===== src/rtl/core_pkg.sv =====
// Shared core types: opcode constants, forwarding-select encodings and the hazard scoreboard entry.
// Pure declarations, so there is no latency or backpressure here.
package core_pkg;

  typedef enum logic [6:0] {
    OPC_LOAD   = 7'b0000011,
    OPC_STORE  = 7'b0100011,
    OPC_BRANCH = 7'b1100011,
    OPC_JALR   = 7'b1100111,
    OPC_JAL    = 7'b1101111,
    OPC_R      = 7'b0110011,
    OPC_I      = 7'b0010011,
    OPC_AUIPC  = 7'b0010111,
    OPC_LUI    = 7'b0110111
  } opcode_e;

  localparam int FWD_RF = 0;

  // Wide enough for the largest legal load latency (NUM_FWD_STAGES-1 <= 6).
  localparam int SB_CNT_W = 3;

  typedef struct packed {
    logic                vld;
    logic [4:0]          rd;
    logic [SB_CNT_W-1:0] cnt;
  } sb_entry_t;

  function automatic logic [SB_CNT_W-1:0] cnt_dec(input logic [SB_CNT_W-1:0] c);
    return (c == '0) ? '0 : c - SB_CNT_W'(1);
  endfunction

endpackage


===== src/rtl/hazard_operand_match.sv =====
// Priority match of one source operand against the scoreboard, youngest entry first.
// Combinational, zero latency; raises hazard when the matched result is not yet forwardable.
import core_pkg::*;

module hazard_operand_match #(
  parameter int NUM_ENT = 2,
  parameter int FWD_W   = 2
) (
  input  sb_entry_t [NUM_ENT-1:0] sb,
  input  logic [4:0]              rs,
  input  logic                    used,
  output logic [FWD_W-1:0]        sel,
  output logic                    hazard
);

  // Scan oldest to youngest so the youngest candidate overwrites the result.
  always_comb begin
    sel    = FWD_W'(FWD_RF);
    hazard = 1'b0;
    for (int i = NUM_ENT - 1; i >= 0; i--) begin
      if (used && (rs != 5'd0) && sb[i].vld && (sb[i].rd == rs)) begin
        if (sb[i].cnt == '0) begin
          sel    = FWD_W'(i + 1);
          hazard = 1'b0;
        end else begin
          sel    = FWD_W'(FWD_RF);
          hazard = 1'b1;
        end
      end
    end
  end

endmodule


===== src/rtl/pipe_hazard_ctrl.sv =====
// Forwarding select, load-use stall, redirect flush and freeze control beside decode; outputs are combinational (0 cycles).
// mem_busy drops advance, freezing the scoreboard and counters until memory is ready again.
import core_pkg::*;

module pipe_hazard_ctrl #(
  parameter int NUM_FWD_STAGES = 2,
  parameter int LOAD_LAT       = 1,
  parameter int FWD_W          = $clog2(NUM_FWD_STAGES + 1)
) (
  input  logic             clk,
  input  logic             rst,
  input  logic             id_valid,
  input  logic [4:0]       id_rs1,
  input  logic [4:0]       id_rs2,
  input  logic             id_rs1_used,
  input  logic             id_rs2_used,
  input  logic [4:0]       id_rd,
  input  logic             id_rd_wr,
  input  logic             id_is_load,
  input  logic             ex_redirect,
  input  logic             mem_busy,
  output logic             advance,
  output logic             id_stall,
  output logic             flush,
  output logic [FWD_W-1:0] fwd_a_sel,
  output logic [FWD_W-1:0] fwd_b_sel,
  output logic [31:0]      stall_cycles,
  output logic [31:0]      flush_count
);

  sb_entry_t [NUM_FWD_STAGES-1:0] sb;
  logic                           hazard_a;
  logic                           hazard_b;
  logic                           issue;

  hazard_operand_match #(.NUM_ENT(NUM_FWD_STAGES), .FWD_W(FWD_W)) u_match_a (
    .sb     (sb),
    .rs     (id_rs1),
    .used   (id_rs1_used),
    .sel    (fwd_a_sel),
    .hazard (hazard_a)
  );

  hazard_operand_match #(.NUM_ENT(NUM_FWD_STAGES), .FWD_W(FWD_W)) u_match_b (
    .sb     (sb),
    .rs     (id_rs2),
    .used   (id_rs2_used),
    .sel    (fwd_b_sel),
    .hazard (hazard_b)
  );

  assign advance  = !mem_busy;
  assign flush    = ex_redirect & advance;
  assign id_stall = id_valid & (hazard_a | hazard_b) & !flush;
  // A stalled or flushed decode slot becomes a bubble in EX.
  assign issue    = id_valid & !id_stall & !flush & id_rd_wr & (id_rd != 5'd0);

  always_ff @(posedge clk or posedge rst) begin
    if (rst) begin
      sb           <= '0;
      stall_cycles <= '0;
      flush_count  <= '0;
    end else if (advance) begin
      sb[0].vld <= issue;
      sb[0].rd  <= id_rd;
      sb[0].cnt <= id_is_load ? SB_CNT_W'(LOAD_LAT) : '0;
      for (int i = 1; i < NUM_FWD_STAGES; i++) begin
        sb[i].vld <= sb[i-1].vld;
        sb[i].rd  <= sb[i-1].rd;
        sb[i].cnt <= cnt_dec(sb[i-1].cnt);
      end
      if (id_stall) stall_cycles <= stall_cycles + 32'd1;
      if (flush)    flush_count  <= flush_count + 32'd1;
    end
  end

endmodule


===== config.mk =====
export PLATFORM = asap7
export DESIGN_NAME = pipe_hazard_ctrl
export DESIGN_NICKNAME = d
export VERILOG_FILES = /design/src/rtl/core_pkg.sv /design/src/rtl/hazard_operand_match.sv /design/src/rtl/pipe_hazard_ctrl.sv
export SDC_FILE = /design/constraint.sdc
export NUM_CORES = 1
export LEC_CHECK = 0
export BUFFER_PORTS_ARGS = -buffer_cell BUFx2_ASAP7_75t_R
export CAP_MARGIN = 5
export CELL_PAD_IN_SITES_DETAIL_PLACEMENT = 1
export CELL_PAD_IN_SITES_GLOBAL_PLACEMENT = 2
export CORE_MARGIN = 1
export CORE_UTILIZATION = 41
export CORNER = BC
export CTS_CLUSTER_SIZE = 28
export DETAILED_ROUTE_END_ITERATION = 8
export GPL_ROUTABILITY_DRIVEN = 0
export HOLD_SLACK_MARGIN = 5.0
export PLACE_DENSITY_LB_ADDON = 0.1
export SETUP_SLACK_MARGIN = 10.0
export SKIP_CTS_REPAIR_TIMING = 1
export SYNTH_ARGS = -nofsm -noshare
export SYNTH_HDL_FRONTEND = slang
export SYNTH_SLANG_ARGS = --single-unit

===== constraint.sdc =====
# times in ps, capacitances in fF
create_clock -name clk -period 885 [get_ports clk]
set_clock_uncertainty 5 [all_clocks]
set_input_delay 265.5 -clock clk [delete_from_list [all_inputs] [get_ports clk]]
set_output_delay 265.5 -clock clk [all_outputs]
set_load 1 [all_outputs]

===== asap7_excerpts/config.mk =====
# From asap7/config.mk (excerpt)
# A value set with ?= is a default, which the design's own settings replace.
export DONT_USE_CELLS          = *x1p*_ASAP7* *xp*_ASAP7*
export DONT_USE_CELLS          += SDF* ICG*
export IO_PLACER_H             ?= M4
export IO_PLACER_V             ?= M5
export MIN_ROUTING_LAYER       ?= M2
export MIN_CLK_ROUTING_LAYER   ?= M4
export MAX_ROUTING_LAYER       ?= M7

===== asap7_excerpts/tech.lef =====
# From asap7/lef/asap7_tech_1x_201209.lef (excerpt)
LAYER M2
  TYPE ROUTING ;
  DIRECTION HORIZONTAL ;
  WIDTH 0.018 ;
  PITCH 0.045 0.036 ;
END M2
LAYER M3
  TYPE ROUTING ;
  DIRECTION VERTICAL ;
  PITCH 0.036 ;
  WIDTH 0.018 ;
END M3
LAYER M4
  TYPE ROUTING ;
  DIRECTION HORIZONTAL ;
  PITCH 0.048 ;
  WIDTH 0.024 ;
END M4
LAYER M5
  TYPE ROUTING ;
  DIRECTION VERTICAL ;
  PITCH 0.048 ;
  WIDTH 0.024 ;
END M5
LAYER M6
  TYPE ROUTING ;
  DIRECTION HORIZONTAL ;
  PITCH 0.064 ;
  WIDTH 0.032 ;
END M6
LAYER M7
  TYPE ROUTING ;
  DIRECTION VERTICAL ;
  PITCH 0.064 ;
  WIDTH 0.032 ;
  TYPE ROUTING ;
  DIRECTION VERTICAL ;
END M7
# From asap7/lef/asap7sc7p5t_28_R_1x_220121a.lef (excerpt)
SITE asap7sc7p5t
  CLASS CORE ;
  SIZE 0.054 BY 0.270 ;
END asap7sc7p5t

===== asap7_excerpts/setRC.tcl =====
# From asap7/setRC.tcl (excerpt)
# kohm/um and fF/um, for estimates until the routed wires are extracted.
set_layer_rc -layer M2 -resistance 4.62311E-02 -capacitance 1.84542E-01
set_layer_rc -layer M3 -resistance 3.63251E-02 -capacitance 1.53955E-01
set_layer_rc -layer M4 -resistance 2.03083E-02 -capacitance 1.89434E-01
set_layer_rc -layer M5 -resistance 1.93005E-02 -capacitance 1.71593E-01
set_layer_rc -layer M6 -resistance 1.18619E-02 -capacitance 1.76146E-01
set_layer_rc -layer M7 -resistance 1.25311E-02 -capacitance 1.47030E-01
set_wire_rc -signal -resistance 3.23151E-02 -capacitance 1.73323E-01
set_wire_rc -clock -resistance 5.13971E-02 -capacitance 1.44549E-01

===== asap7_excerpts/cells.lib =====
/* Excerpt of the cell library that the flow read, with its values unchanged. It holds, for a
   selection of cell families, the type with the most instances after synthesis of the first run.
   Some cells of the worst setup path after layout of the first run are included. Delay tables are
   given for some arcs of that path. All files have the units and conditions of the first. Other
   cells, attributes and tables are omitted. */
/* asap7/lib/NLDM/asap7sc7p5t_INVBUF_RVT_FF_nldm_220122.lib.gz */
library (asap7sc7p5t_INVBUF_RVT_FF_nldm_211120) {
  delay_model : table_lookup;
  capacitive_load_unit (1,ff);
  leakage_power_unit : "1pW";
  time_unit : "1ps";
  voltage_unit : "1V";
  nom_temperature : 0;
  nom_voltage : 0.77;
  operating_conditions (PVT_0P77V_0C) {
    process : 1;
    temperature : 0;
    voltage : 0.77;
  }
  lu_table_template (delay_template_7x7_x1) {
    variable_1 : input_net_transition;
    variable_2 : total_output_net_capacitance;
  }
  cell (INVx1_ASAP7_75t_R) {
    area : 0.04374;
    leakage_power () {
      value : 32.6162;
    }
    pin (Y) {
      direction : output;
      function : "!A";
      timing () {
        related_pin : "A";
        timing_sense : negative_unate;
        timing_type : combinational;
        cell_fall (delay_template_7x7_x1) {
          index_1 ("5, 10, 20, 40, 80, 160, 320");
          index_2 ("0.72, 1.44, 2.88, 5.76, 11.52, 23.04, 46.08");
          values ( \
            "4.69356, 6.37879, 9.72935, 16.3992, 29.7051, 56.2699, 109.458", \
            "5.91043, 7.93671, 11.3697, 17.9746, 31.2557, 57.8164, 110.967", \
            "7.4414, 10.1602, 14.3589, 21.2492, 34.4354, 61.0358, 114.182", \
            "9.35102, 13.0167, 18.6943, 27.2499, 40.9069, 67.4718, 120.526", \
            "11.6061, 16.525, 24.021, 35.6269, 53.035, 80.1167, 133.667", \
            "14.0438, 20.6049, 30.6629, 45.8437, 69.4384, 104.651, 159.314", \
            "15.9662, 24.7547, 38.2493, 58.9832, 90.5531, 137.12, 207.424" \
          );
        }
      }
    }
    pin (A) {
      direction : input;
      capacitance : 0.683716;
      rise_capacitance : 0.683678;
      fall_capacitance : 0.683716;
    }
  }
}
/* asap7/lib/NLDM/asap7sc7p5t_SIMPLE_RVT_FF_nldm_211120.lib.gz */
library (asap7sc7p5t_SIMPLE_RVT_FF_nldm_250407) {
  lu_table_template (delay_template_7x7) {
    variable_1 : input_net_transition;
    variable_2 : total_output_net_capacitance;
  }
  cell (AND2x2_ASAP7_75t_R) {
    area : 0.08748;
    cell_leakage_power : 91.3895;
    leakage_power () {
      value : 91.3895;
    }
    pin (Y) {
      direction : output;
      function : "(A * B)";
    }
    pin (A) {
      direction : input;
      capacitance : 0.565527;
      rise_capacitance : 0.565527;
      fall_capacitance : 0.554236;
    }
    pin (B) {
      direction : input;
      capacitance : 0.577011;
      rise_capacitance : 0.576139;
      fall_capacitance : 0.577011;
    }
  }
  cell (NOR3x1_ASAP7_75t_R) {
    area : 0.16038;
    pin (Y) {
      direction : output;
      function : "(!A * !B * !C)";
      timing () {
        related_pin : "B";
        timing_sense : negative_unate;
        timing_type : combinational;
        cell_rise (delay_template_7x7) {
          index_1 ("5, 10, 20, 40, 80, 160, 320");
          index_2 ("0.72, 1.44, 2.88, 5.76, 11.52, 23.04, 46.08");
          values ( \
            "8.19015, 10.1253, 13.9165, 21.4225, 36.3844, 66.2253, 125.876", \
            "9.44048, 11.4086, 15.2188, 22.7375, 37.6992, 67.551, 127.243", \
            "11.0296, 13.3781, 17.5859, 25.1534, 40.143, 70.0151, 129.704", \
            "13.156, 16.0531, 21.0276, 29.6446, 44.9233, 74.8611, 134.572", \
            "15.505, 19.3334, 25.7006, 36.2439, 53.7946, 84.4272, 144.278", \
            "17.8726, 22.9904, 31.4711, 45.1034, 66.6673, 102.061, 163.443", \
            "20.5557, 27.2449, 38.2917, 56.0463, 84.0228, 127.828, 198.741" \
          );
        }
      }
    }
    pin (A) {
      direction : input;
      capacitance : 1.43523;
      rise_capacitance : 1.43523;
      fall_capacitance : 1.43052;
    }
    pin (B) {
      direction : input;
      capacitance : 1.39649;
      rise_capacitance : 1.34722;
      fall_capacitance : 1.39649;
    }
    pin (C) {
      direction : input;
      capacitance : 1.3572;
      rise_capacitance : 1.30257;
      fall_capacitance : 1.3572;
    }
  }
  cell (OR4x1_ASAP7_75t_R) {
    area : 0.10206;
    cell_leakage_power : 68.2901;
    leakage_power () {
      value : 68.2901;
    }
    pin (Y) {
      direction : output;
      function : "(A) + (B) + (C) + (D)";
    }
    pin (A) {
      direction : input;
      capacitance : 0.65693;
      rise_capacitance : 0.65693;
      fall_capacitance : 0.65538;
    }
    pin (B) {
      direction : input;
      capacitance : 0.613645;
      rise_capacitance : 0.602144;
      fall_capacitance : 0.613645;
    }
    pin (C) {
      direction : input;
      capacitance : 0.612334;
      rise_capacitance : 0.599666;
      fall_capacitance : 0.612334;
    }
    pin (D) {
      direction : input;
      capacitance : 0.630443;
      rise_capacitance : 0.61667;
      fall_capacitance : 0.630443;
    }
  }
  cell (XNOR2x2_ASAP7_75t_R) {
    area : 0.16038;
    cell_leakage_power : 154.365;
    leakage_power () {
      value : 154.365;
    }
    pin (Y) {
      direction : output;
      function : "(A * B) + (!A * !B)";
    }
    pin (A) {
      direction : input;
      capacitance : 1.08224;
      rise_capacitance : 1.07583;
      fall_capacitance : 1.08224;
    }
    pin (B) {
      direction : input;
      capacitance : 1.01434;
      rise_capacitance : 1.01434;
      fall_capacitance : 0.918217;
    }
  }
}
/* asap7/lib/NLDM/asap7sc7p5t_SEQ_RVT_FF_nldm_220123.lib */
library (asap7sc7p5t_SEQ_RVT_FF_nldm_220123) {
  cell (DFFASRHQNx1_ASAP7_75t_R) {
    area : 0.37908;
    leakage_power () {
      value : 190.671;
    }
    pin (QN) {
      direction : output;
      function : "IQN";
    }
    pin (CLK) {
      direction : input;
      capacitance : 0.503152;
      rise_capacitance : 0.503152;
      fall_capacitance : 0.502958;
    }
    pin (D) {
      direction : input;
      capacitance : 0.623429;
      rise_capacitance : 0.623429;
      fall_capacitance : 0.620511;
    }
    pin (RESETN) {
      direction : input;
      capacitance : 0.802909;
      rise_capacitance : 0.802909;
      fall_capacitance : 0.800303;
    }
    pin (SETN) {
      direction : input;
      capacitance : 1.16446;
      rise_capacitance : 1.16211;
      fall_capacitance : 1.16446;
    }
    ff (IQN,IQNN) {
      clear : "!SETN";
      clocked_on : "CLK";
      next_state : "!D";
      preset : "!RESETN";
    }
  }
}

== Word level (Yosys, flattened, before mapping) ==
Cells that the tools add are included.

* Input port bits: 24
* Word-level logic and storage cells: 58
* Register bits: 82

* Muxes and demuxes: 14
* Reductions and logical operators: 20
* $add $sub $neg: 3
* Bitwise operators: 9
* Equality and inequality tests: 4

{| class="wikitable"
|+ Operators by type and width
! cell !! number
|-
| $add A32 B1 Y32 const B || 2
|-
| $eq A5 B5 Y1 || 4
|-
| $reduce_bool A5 Y1 || 3
|-
| $logic_and A1 B1 Y1 || 10
|-
| $mux W2 || 5
|-
| $mux W1 || 8
|-
| $and A1 B1 Y1 || 7
|-
| $logic_not A3 Y1 || 2
|-
| $reduce_and A2 Y1 || 2
|-
| $logic_not A1 Y1 || 3
|-
| $mux W3 || 1
|-
| $sub A3 B1 Y3 const B || 1
|-
| $not A1 Y1 || 1
|-
| $or A1 B1 Y1 || 1
|}

== Longest topological paths before layout ==
Gate-level depths: netlist of the first run.

* Word-level depth: 14
* Depth in mapped cells: 8
* Depth with buffers taken out: 6

== By module ==
Synthesis of the first run repeated with hierarchy kept, for this count alone.

* Cell total of the unflattened synthesis: 417
* Area, all modules: 62.504 um2

{| class="wikitable"
|+ By module, submodules not included
! module !! times used !! cells each !! area each (um2)
|-
| pipe_hazard_ctrl || 1 || 359 || 55.710
|-
| hazard_operand_match || 2 || 29 || 3.397
|}

== Worst setup path before layout of the first run ==
Ideal clock, no wire load.

* Path kind: input to output
* From: input port id_rs2[3]
* To: output port id_stall
* Setup slack: 220.4 ps
* Buffers on the path: 1
* Arrival time: 394.1 ps
* Stages on the path: 6
* Cell sequence: XOR2x2 > AND4x1 > AND4x1 > OAI21x1 > BUFx2 > NOR3x1

* Cells in the longest elaborated chain, start to end: 9
* Elaborated cells between the ends (all ways): 13

{| class="wikitable"
|+ RTL lines
! element !! RTL line !! text
|-
| start: declaration || pipe_hazard_ctrl.sv:14 || <nowiki>input logic [4:0] id_rs2,</nowiki>
|-
| $reduce_bool A5 Y1 || hazard_operand_match.sv:21 || <nowiki>if (used && (rs != 5'd0) && sb[i].vld && (sb[i].rd == rs)) begin</nowiki>
|-
| $logic_and A1 B1 Y1 (3 in a row) || hazard_operand_match.sv:21 ||
|-
| $mux W1 || hazard_operand_match.sv:21 ||
|-
| $mux W1 * || hazard_operand_match.sv:21 ||
|-
| $or A1 B1 Y1 * || pipe_hazard_ctrl.sv:54 || <nowiki>assign id_stall = id_valid & (hazard_a | hazard_b) & !flush;</nowiki>
|-
| $and A1 B1 Y1 * (2 in a row) || pipe_hazard_ctrl.sv:54 ||
|-
| end: declaration || pipe_hazard_ctrl.sv:23 || <nowiki>output logic id_stall,</nowiki>
|}

Mark *: on every way between the ends. The rest lies on a longest branch, timed or not.

== Worst setup path after layout of the first run ==
* From: input port mem_busy
* To: output port id_stall

* Cells in the longest elaborated chain, start to end: 4

{| class="wikitable"
|+ RTL lines
! element !! RTL line !! text
|-
| start: declaration || pipe_hazard_ctrl.sv:21 || <nowiki>input logic mem_busy,</nowiki>
|-
| $logic_not A1 Y1 || pipe_hazard_ctrl.sv:52 || <nowiki>assign advance = !mem_busy;</nowiki>
|-
| $and A1 B1 Y1 || pipe_hazard_ctrl.sv:53 || <nowiki>assign flush = ex_redirect & advance;</nowiki>
|-
| $logic_not A1 Y1 || pipe_hazard_ctrl.sv:54 ||
|-
| $and A1 B1 Y1 || pipe_hazard_ctrl.sv:54 ||
|}

No other way between the ends.

== The excerpt's cells in the synthesized netlist of the first run ==
{| class="wikitable"
|+ Instances and area
! library cell !! number !! area of all instances (um2)
|-
| DFFASRHQNx1 || 77 || 29.189
|-
| INVx1 || 72 || 3.149
|-
| XNOR2x2 || 58 || 9.302
|-
| OR4x1 || 30 || 3.062
|-
| AND2x2 || 18 || 1.575
|-
| NOR3x1 || 1 || 0.160
|-
| types not in the excerpt (20) || 125 || 13.137
|-
| total || 381 || 59.574
|}

== Worst setup path after layout of the first run, arc by arc ==
Extracted parasitics: loads include the wires, and delays are computed at the effective capacitance, not at the whole load.

* Path kind: input to output
* Input arrival: 265.5 ps

{| class="wikitable"
|+ Arc by arc
! library cell !! arc !! edges !! wire delay to the input (ps) !! input transition (ps) !! load (fF) !! cell delay (ps) !! output arrival (ps)
|-
| BUFx2 || A to Y || rise to rise || 0.1 || 0.2 || 20.49 || 33.4 || 298.9
|-
| INVx1 || A to Y || rise to fall || 4.3 || 71.1 || 9.69 || 44.4 || 347.6
|-
| NAND2x1 || A to Y || fall to rise || 0.3 || 65.1 || 1.80 || 25.6 || 373.5
|-
| INVx1 || A to Y || rise to fall || 0.1 || 27.8 || 2.16 || 13.6 || 387.1
|-
| NOR3x1 || B to Y || fall to rise || 0.2 || 17.5 || 0.62 || 10.3 || 397.6
|-
| BUFx2 || A to Y || rise to rise || 0.0 || 11.8 || 1.14 || 14.4 || 412.0
|}

* Arrival time: 412.0 ps
* Data required time: 614.5 ps
* Setup slack: 202.5 ps

==> results.ini, run 1 <==
[clock_tree]
cts-root-buf=BUFx4
clock_sinks=77
cts_tree=done
cts_buffer_depth=2
path_clk_slew_ps=17
htreeDepth=3
clock_latency_ps=47
cts_buffers=9

[critical_path]
r2r_start=flush_count[3]
cp_data_required_time_ps=615
timing.rr.end=flush_count[31]
reg2regPathDepth=6
critPathCaptureType=output pin
critPathLaunchType=primary input
critPathLaunch=mem_busy
crit_type=in2out
worst-r2r-setup-slack_ps=587
arrival_ps=412
setup.worst_path.end=id_stall
crit_fanout=24

[power_and_ir_drop]
power_leakage_uw=0.0375
worst_ir_drop_vdd_mv=1.10
p_clk_share_pct=27.3
pwr_density_cell_mw_per_mm2=3470
seqPwrFrac_pct=48.0
swShare_pct=31.5
internal_power_uw=173
pwr-share-comb_pct=24.7
p_sw_uw=79.6

[yosys]
syn_area_um2=59.6
synth-simple-area-share_pct=19.8
synthAdderAreaFrac_pct=0
synth_compound_area_share_pct=5.07
seq_area_frac_synth_pct=49.0
yosysWarnings=1
netlist-cell-type-count=26
synth_comb_area_leader=simple AND/OR/NAND/NOR gates
synthXorXnorAreaFrac_pct=19.4
synth-seq-cells=77
netlist_instances=381
avgSynthCellArea_um2=0.156

[layout]
stdcell_area_um2=72.8
layout-area-overhead-vs-synth_pct=22.1
final_core_util_pct=51.1
drive_gt1_share_pct=38.2
nets=578
antennaDiodeCount=0

[routing]
vias=4006
first_iter_violations=64
m3_length_um=565
m4_length_um=89
drt-total-wl_mm=1.19
wl_m2_um=473
first_pass_iters=3
ant_nets=0
avgRoutedWirePerCell_um=1.85
remaining_drc_errors=0
via_per_inst=6.23

[floorplanning]
die_y_um=14.1
die-area_um2=198
design.core.area_um2=142
die_w_um=14.1
rows=44
io_pins=95
initial_core_util_pct=41.8

[sta]
rsz0062_at_grt=false
finalSetupTns_ps=0
holdWs_ps=37.0
setup_viol=0
drv_slew=0
finalCritPeriodShare_pct=77.1
tightest_slew_ps=265
slew_headroom_pct=17.3
period_needed_ps=683
hold_violations=0
fmax_mhz=1470

[global_routing]
grt_max_degree=78
grt.total_usage_pct=7.53
gr-total-overflow=0
grt_pass1_wl_mm=1.90
grt_pass1_vias=3919

[placed_design]
hpwl_um=884
dpl_cell_area_um2=71.6
port_buffers=94

[worst_hold_path]
worstHoldStart=flush_count[13]
hp-class=reg2reg

[outcome]
status=finished, final reports clean

[job]
maxCapViolCount=0

## flip-flops by register name, summed over array words and instances, names as in the netlist
register	count
flush_count	32
sb	13
stall_cycles	32
## power by group through the flow
stage	combinational [uW]	sequential, uW	clock, uW
2_1_floorplan	45.9	122	0
3_3_place_gp	62.0	124	0
3_5_place_dp	62.7	124	0
4_1_cts	62.9	121	71.3
5_1_grt	65.5	122	75.1
6_report	62.2	121	68.9
## area by class of cell
type,instances,area [um^2]
Fill cell,999,69.7
Sequential cell,77,29.2
Tap cell,88,2.57
Multi-Input combinational cell,222,26.4
Tie cell,77,3.37
Timing Repair Buffer,95,6.94
Inverter,72,3.16
Clock buffer,12,1.14
## cells in the final DEF, fill, tap and decap left out, types with 2 or more instances in the layout
master       Yosys  routed
OR2x2            8       8
NOR2x1           8       8
AND2x2          18      18
XNOR2x2         58      58
BUFx4            0       9
DFFASRHQNx1     77      77
OA21x2           7       7
INVx1           72      71
OR4x1           30      30
XNOR2x1          2       2
NAND2x1          9       9
AOI21x1          5       5
OR3x1           27      27
AND3x1           2       2
OAI21x1         10      10
TIEHIx1          1      77
AO21x1           2       2
OR5x1           15      15
AND4x1           4       4
XOR2x2          12      12
BUFx2            7      97
## routing by layer
metal	global-route usage [%]	part of all wire, %
M4	2.63	7.5
M7	0	0
M3	14.8	48
M5	3.29	5.0
M2	16.4	40
M6	0	0
## Yosys cell counts
master | n | share of area (%)
AOI21x1 | 5 | 0.98
AND3x1 | 2 | 0.29
OR3x1 | 27 | 4.0
XNOR2x1 | 2 | 0.59
OR5x1 | 15 | 2.9
AND4x1 | 4 | 0.69
BUFx2 | 7 | 0.86
AND5x1 | 1 | 0.20
DFFASRHQNx1 | 77 | 49
BUFx6f | 2 | 0.49
OR2x2 | 8 | 1.2
AO32x1 | 1 | 0.20
OAI21x1 | 10 | 2.0
AND2x2 | 18 | 2.6
OA211x2 | 1 | 0.20
OR4x1 | 30 | 5.1
NOR3x1 | 1 | 0.27
INVx1 | 72 | 5.3
AO21x1 | 2 | 0.29
AOI22x1 | 1 | 0.24
XNOR2x2 | 58 | 16
TIEHIx1 | 1 | 0.073
XOR2x2 | 12 | 3.2
NAND2x1 | 9 | 1.3
OA21x2 | 7 | 1.2
NOR2x1 | 8 | 1.2
## through the flow
step,worst slack (ps),total power (uW),cells
CTS,201,256,643
global placement,206,186,631
global route,192,263,643
detailed placement,202,187,631
finish,202,252,643
floorplan,220,168,457
## critical path, cell delays in order
cell,delay (ps)
BUFx2,33
INVx1,44
NAND2x1,26
INVx1,14
NOR3x1,10
BUFx2,14
## kinds of logic after synthesis
group / after synthesis
DFF: 77
other: 1
and+or+nand+nor: 123
xor gates and xnor gates: 72
AOI/OAI and AO/OA: 27
buffers and inverters: 81
## how the worst min path moves through the flow
stage                       to  slack, ps  cells after the start
5_1_grt        flush_count[13]         38                      1
6_report       flush_count[13]         37                      1
3_3_place_gp   flush_count[13]         37                      1
4_1_cts        flush_count[13]         37                      1
2_1_floorplan  flush_count[13]         35                      1
3_5_place_dp   flush_count[13]         37                      1
No activity file was read; power rests on OpenSTA's default activity.
==> run 2, diff against run 1 <==
--- a/config.mk
+++ b/config.mk
@@ -10,7 +10,7 @@
 export CELL_PAD_IN_SITES_DETAIL_PLACEMENT = 1
 export CELL_PAD_IN_SITES_GLOBAL_PLACEMENT = 2
 export CORE_MARGIN = 1
-export CORE_UTILIZATION = 41
+export CORE_UTILIZATION = 38
 export CORNER = BC
 export CTS_CLUSTER_SIZE = 28
 export DETAILED_ROUTE_END_ITERATION = 8
==> constraint.sdc (replaced) <==
# times in ps, capacitances in fF
create_clock -name clk -period 630 [get_ports clk]
set_clock_uncertainty 5 [all_clocks]
set_input_delay 189 -clock clk [delete_from_list [all_inputs] [get_ports clk]]
set_output_delay 189 -clock clk [all_outputs]
set_load 1 [all_outputs]
==> results.ini, run 2 (synthesized netlist as in run 1, its figures left out) <==
[power_and_ir_drop]
pwr_density_cell_mw_per_mm2=4970  ; was 3470 mW/mm^2
total_power_uw=364  ; was 252 uW
power_leakage_uw=0.0376  ; was 0.0375 uW
worst_ir_drop_vdd_mv=1.23  ; was 1.10 mV

[critical_path]
critPathMaxStageDelay_ps=44  ; about the same
crit_fanout=24  ; unchanged
cp_data_required_time_ps=436  ; was 615 ps
arrival_ps=338  ; was 412 ps
cpLargestDelayFamily=buffers and inverters  ; unchanged
timing.rr.end=flush_count[31]  ; unchanged
crit_chain=BUFx2 -> INVx1 -> NAND2x1 -> INVx1 -> NOR3x1 -> BUFx2  ; unchanged
reg2regPathDepth=6  ; unchanged
critPathCaptureType=output pin  ; unchanged
critPathLaunchType=primary input  ; unchanged
crit_type=in2out  ; unchanged
r2r_start=flush_count[3]  ; unchanged
cp_slowest_cell=INVx1  ; unchanged
worst-r2r-setup-slack_ps=326  ; was 587 ps
cp_num_buf_inv=4  ; unchanged

[clock_tree]
htreeDepth=3  ; unchanged
cts_tree=done  ; unchanged
clock_latency_ps=47  ; about the same
cts_buffer_depth=2  ; unchanged
cts-root-buf=BUFx4  ; unchanged
cts_buffers=9  ; unchanged
path_clk_slew_ps=18  ; was 17 ps
clock_sinks=77  ; unchanged

[sta]
finalCritPeriodShare_pct=84.5
rsz0062_at_grt=false  ; unchanged
period_needed_ps=532
fmax_mhz=1880
holdWs_ps=37.3  ; was 37.0 ps
tightest_slew_ps=271  ; was 265 ps
finalSetupTns_ps=0  ; unchanged
hold_violations=0  ; unchanged
setup_viol=0  ; unchanged
slew_headroom_pct=15.3  ; was 17.3%
drv_slew=0  ; unchanged
finalWorstSetupSlack_ps=97.8  ; was 202 ps

[layout]
layout-area-overhead-vs-synth_pct=22.7  ; was 22.1%
stdcell_area_um2=73.1  ; was 72.8 um^2
fill_cells=1043  ; was 999
drive_gt1_share_pct=38.5  ; was 38.2%
top_regs=flush_count x32, stall_cycles x32, sb x13  ; unchanged
nets=578  ; unchanged
final_common_cell=BUFx2  ; unchanged
antennaDiodeCount=0  ; unchanged
layout_common_cells=BUFx2 (96), DFFASRHQNx1 (77), TIEHIx1 (77)  ; was BUFx2 (97), DFFASRHQNx1 (77), TIEHIx1 (77)

[global_routing]
grt_use_m4_pct=2.18  ; was 2.63%
grt_pass1_wl_mm=1.92  ; was 1.90 mm
grt_use_m3_pct=14.4  ; was 14.8%
use_m2_pct=15.4  ; was 16.4%
grt_max_degree=78  ; unchanged
grt.total_usage_pct=7.18  ; was 7.53%
grt_pass1_vias=3903  ; was 3919
gr-total-overflow=0  ; unchanged
grt.busiest_layer=M2  ; unchanged

[floorplanning]
die_w_um=14.5  ; was 14.1 um
die_y_um=14.5  ; was 14.1 um
io_pins=95  ; unchanged
die-area_um2=211  ; was 198 um^2
design.core.area_um2=155  ; was 142 um^2
initial_core_util_pct=38.5  ; was 41.8%
rows=46  ; was 44

[routing]
m4_length_um=84  ; was 89 um
drt-total-wl_mm=1.21  ; was 1.19 mm
wl_m2_um=486  ; was 473 um
first_iter_violations=77  ; was 64
first_pass_iters=3  ; unchanged
vias=4011  ; was 4006
ant_nets=0  ; unchanged
m3_length_um=585  ; was 565 um
remaining_drc_errors=0  ; unchanged
via_per_inst=6.17  ; was 6.23
avgRoutedWirePerCell_um=1.86  ; was 1.85 um

[placed_design]
hpwl_um=898  ; was 884 um
port_buffers=94  ; unchanged
dpl_cell_area_um2=71.7  ; was 71.6 um^2
place_ws_ps=101  ; was 202 ps

[worst_hold_path]
worst_hold_path.num_cells=2  ; was 1
min_to=flush_count[31]  ; was flush_count[13]
worstHoldStart=flush_count[31]  ; was flush_count[13]
hp-class=reg2reg  ; unchanged

[outcome]
status=finished, final reports clean  ; unchanged

[job]
maxCapViolCount=0  ; unchanged

==> run 2: cell count changes in the layout (fill, tap and decap cells not counted) <==
cell   previous run  this run
BUFx2            97        96
INVx3             0         3
INVx4             0         1
==> run 2: tightest hold or removal path, cell delays in order, from the launching register on <==
cell	delay [ps]
DFFASRHQNx1	39
INVx1	10
XNOR2x1	7
==> run 2: how the worst max path moves through the flow <==
stage,from,endpoint,slack (ps),cells after the start
finish,mem_busy,id_stall,98,6
global route,mem_busy,id_stall,91,6
CTS,mem_busy,id_stall,100,6
detailed placement,mem_busy,id_stall,101,6
global placement,mem_busy,id_stall,103,6
floorplan,id_rs2[3],id_stall,118,6
==> run 2: area by class of cell <==
| class | count | area [um^2] | area share [%] |
|---|---|---|---|
| Inverter | 72 | 3.16 | 4.33 |
| Clock inverter | 4 | 0.306 | 0.419 |
| Tie cell | 77 | 3.37 | 4.61 |
| Clock buffer | 11 | 1.06 | 1.46 |
| Sequential cell | 77 | 29.2 | 39.9 |
| Timing Repair Buffer | 95 | 6.94 | 9.49 |
| Tap cell | 92 | 2.68 | 3.67 |
| Multi-Input combinational cell | 222 | 26.4 | 36.1 |
==> run 2: metrics by stage <==
step	util, %	instances
2_1_floorplan	-	457
3_3_place_gp	46.3	635
3_5_place_dp	46.3	635
4_1_cts	47.2	650
5_1_grt	47.2	650
6_report	47.2	650
==> run 2: where the power goes <==
part | internal [uW] | switching (uW) | leakage, uW
combinational | 49.0 | 38.4 | 0.0280
clock | 41.6 | 64.9 | 0.000984
sequential | 153 | 16.6 | 0.00860
total | 244 | 120 | 0.0376
==> run 2: metal layers <==
layer	part of all wire [%]	up-vias
M1	-	1506
M2	40	2244
M3	48	192
M4	6.9	69
M5	4.5	0
M6	0	0
M7	0	-
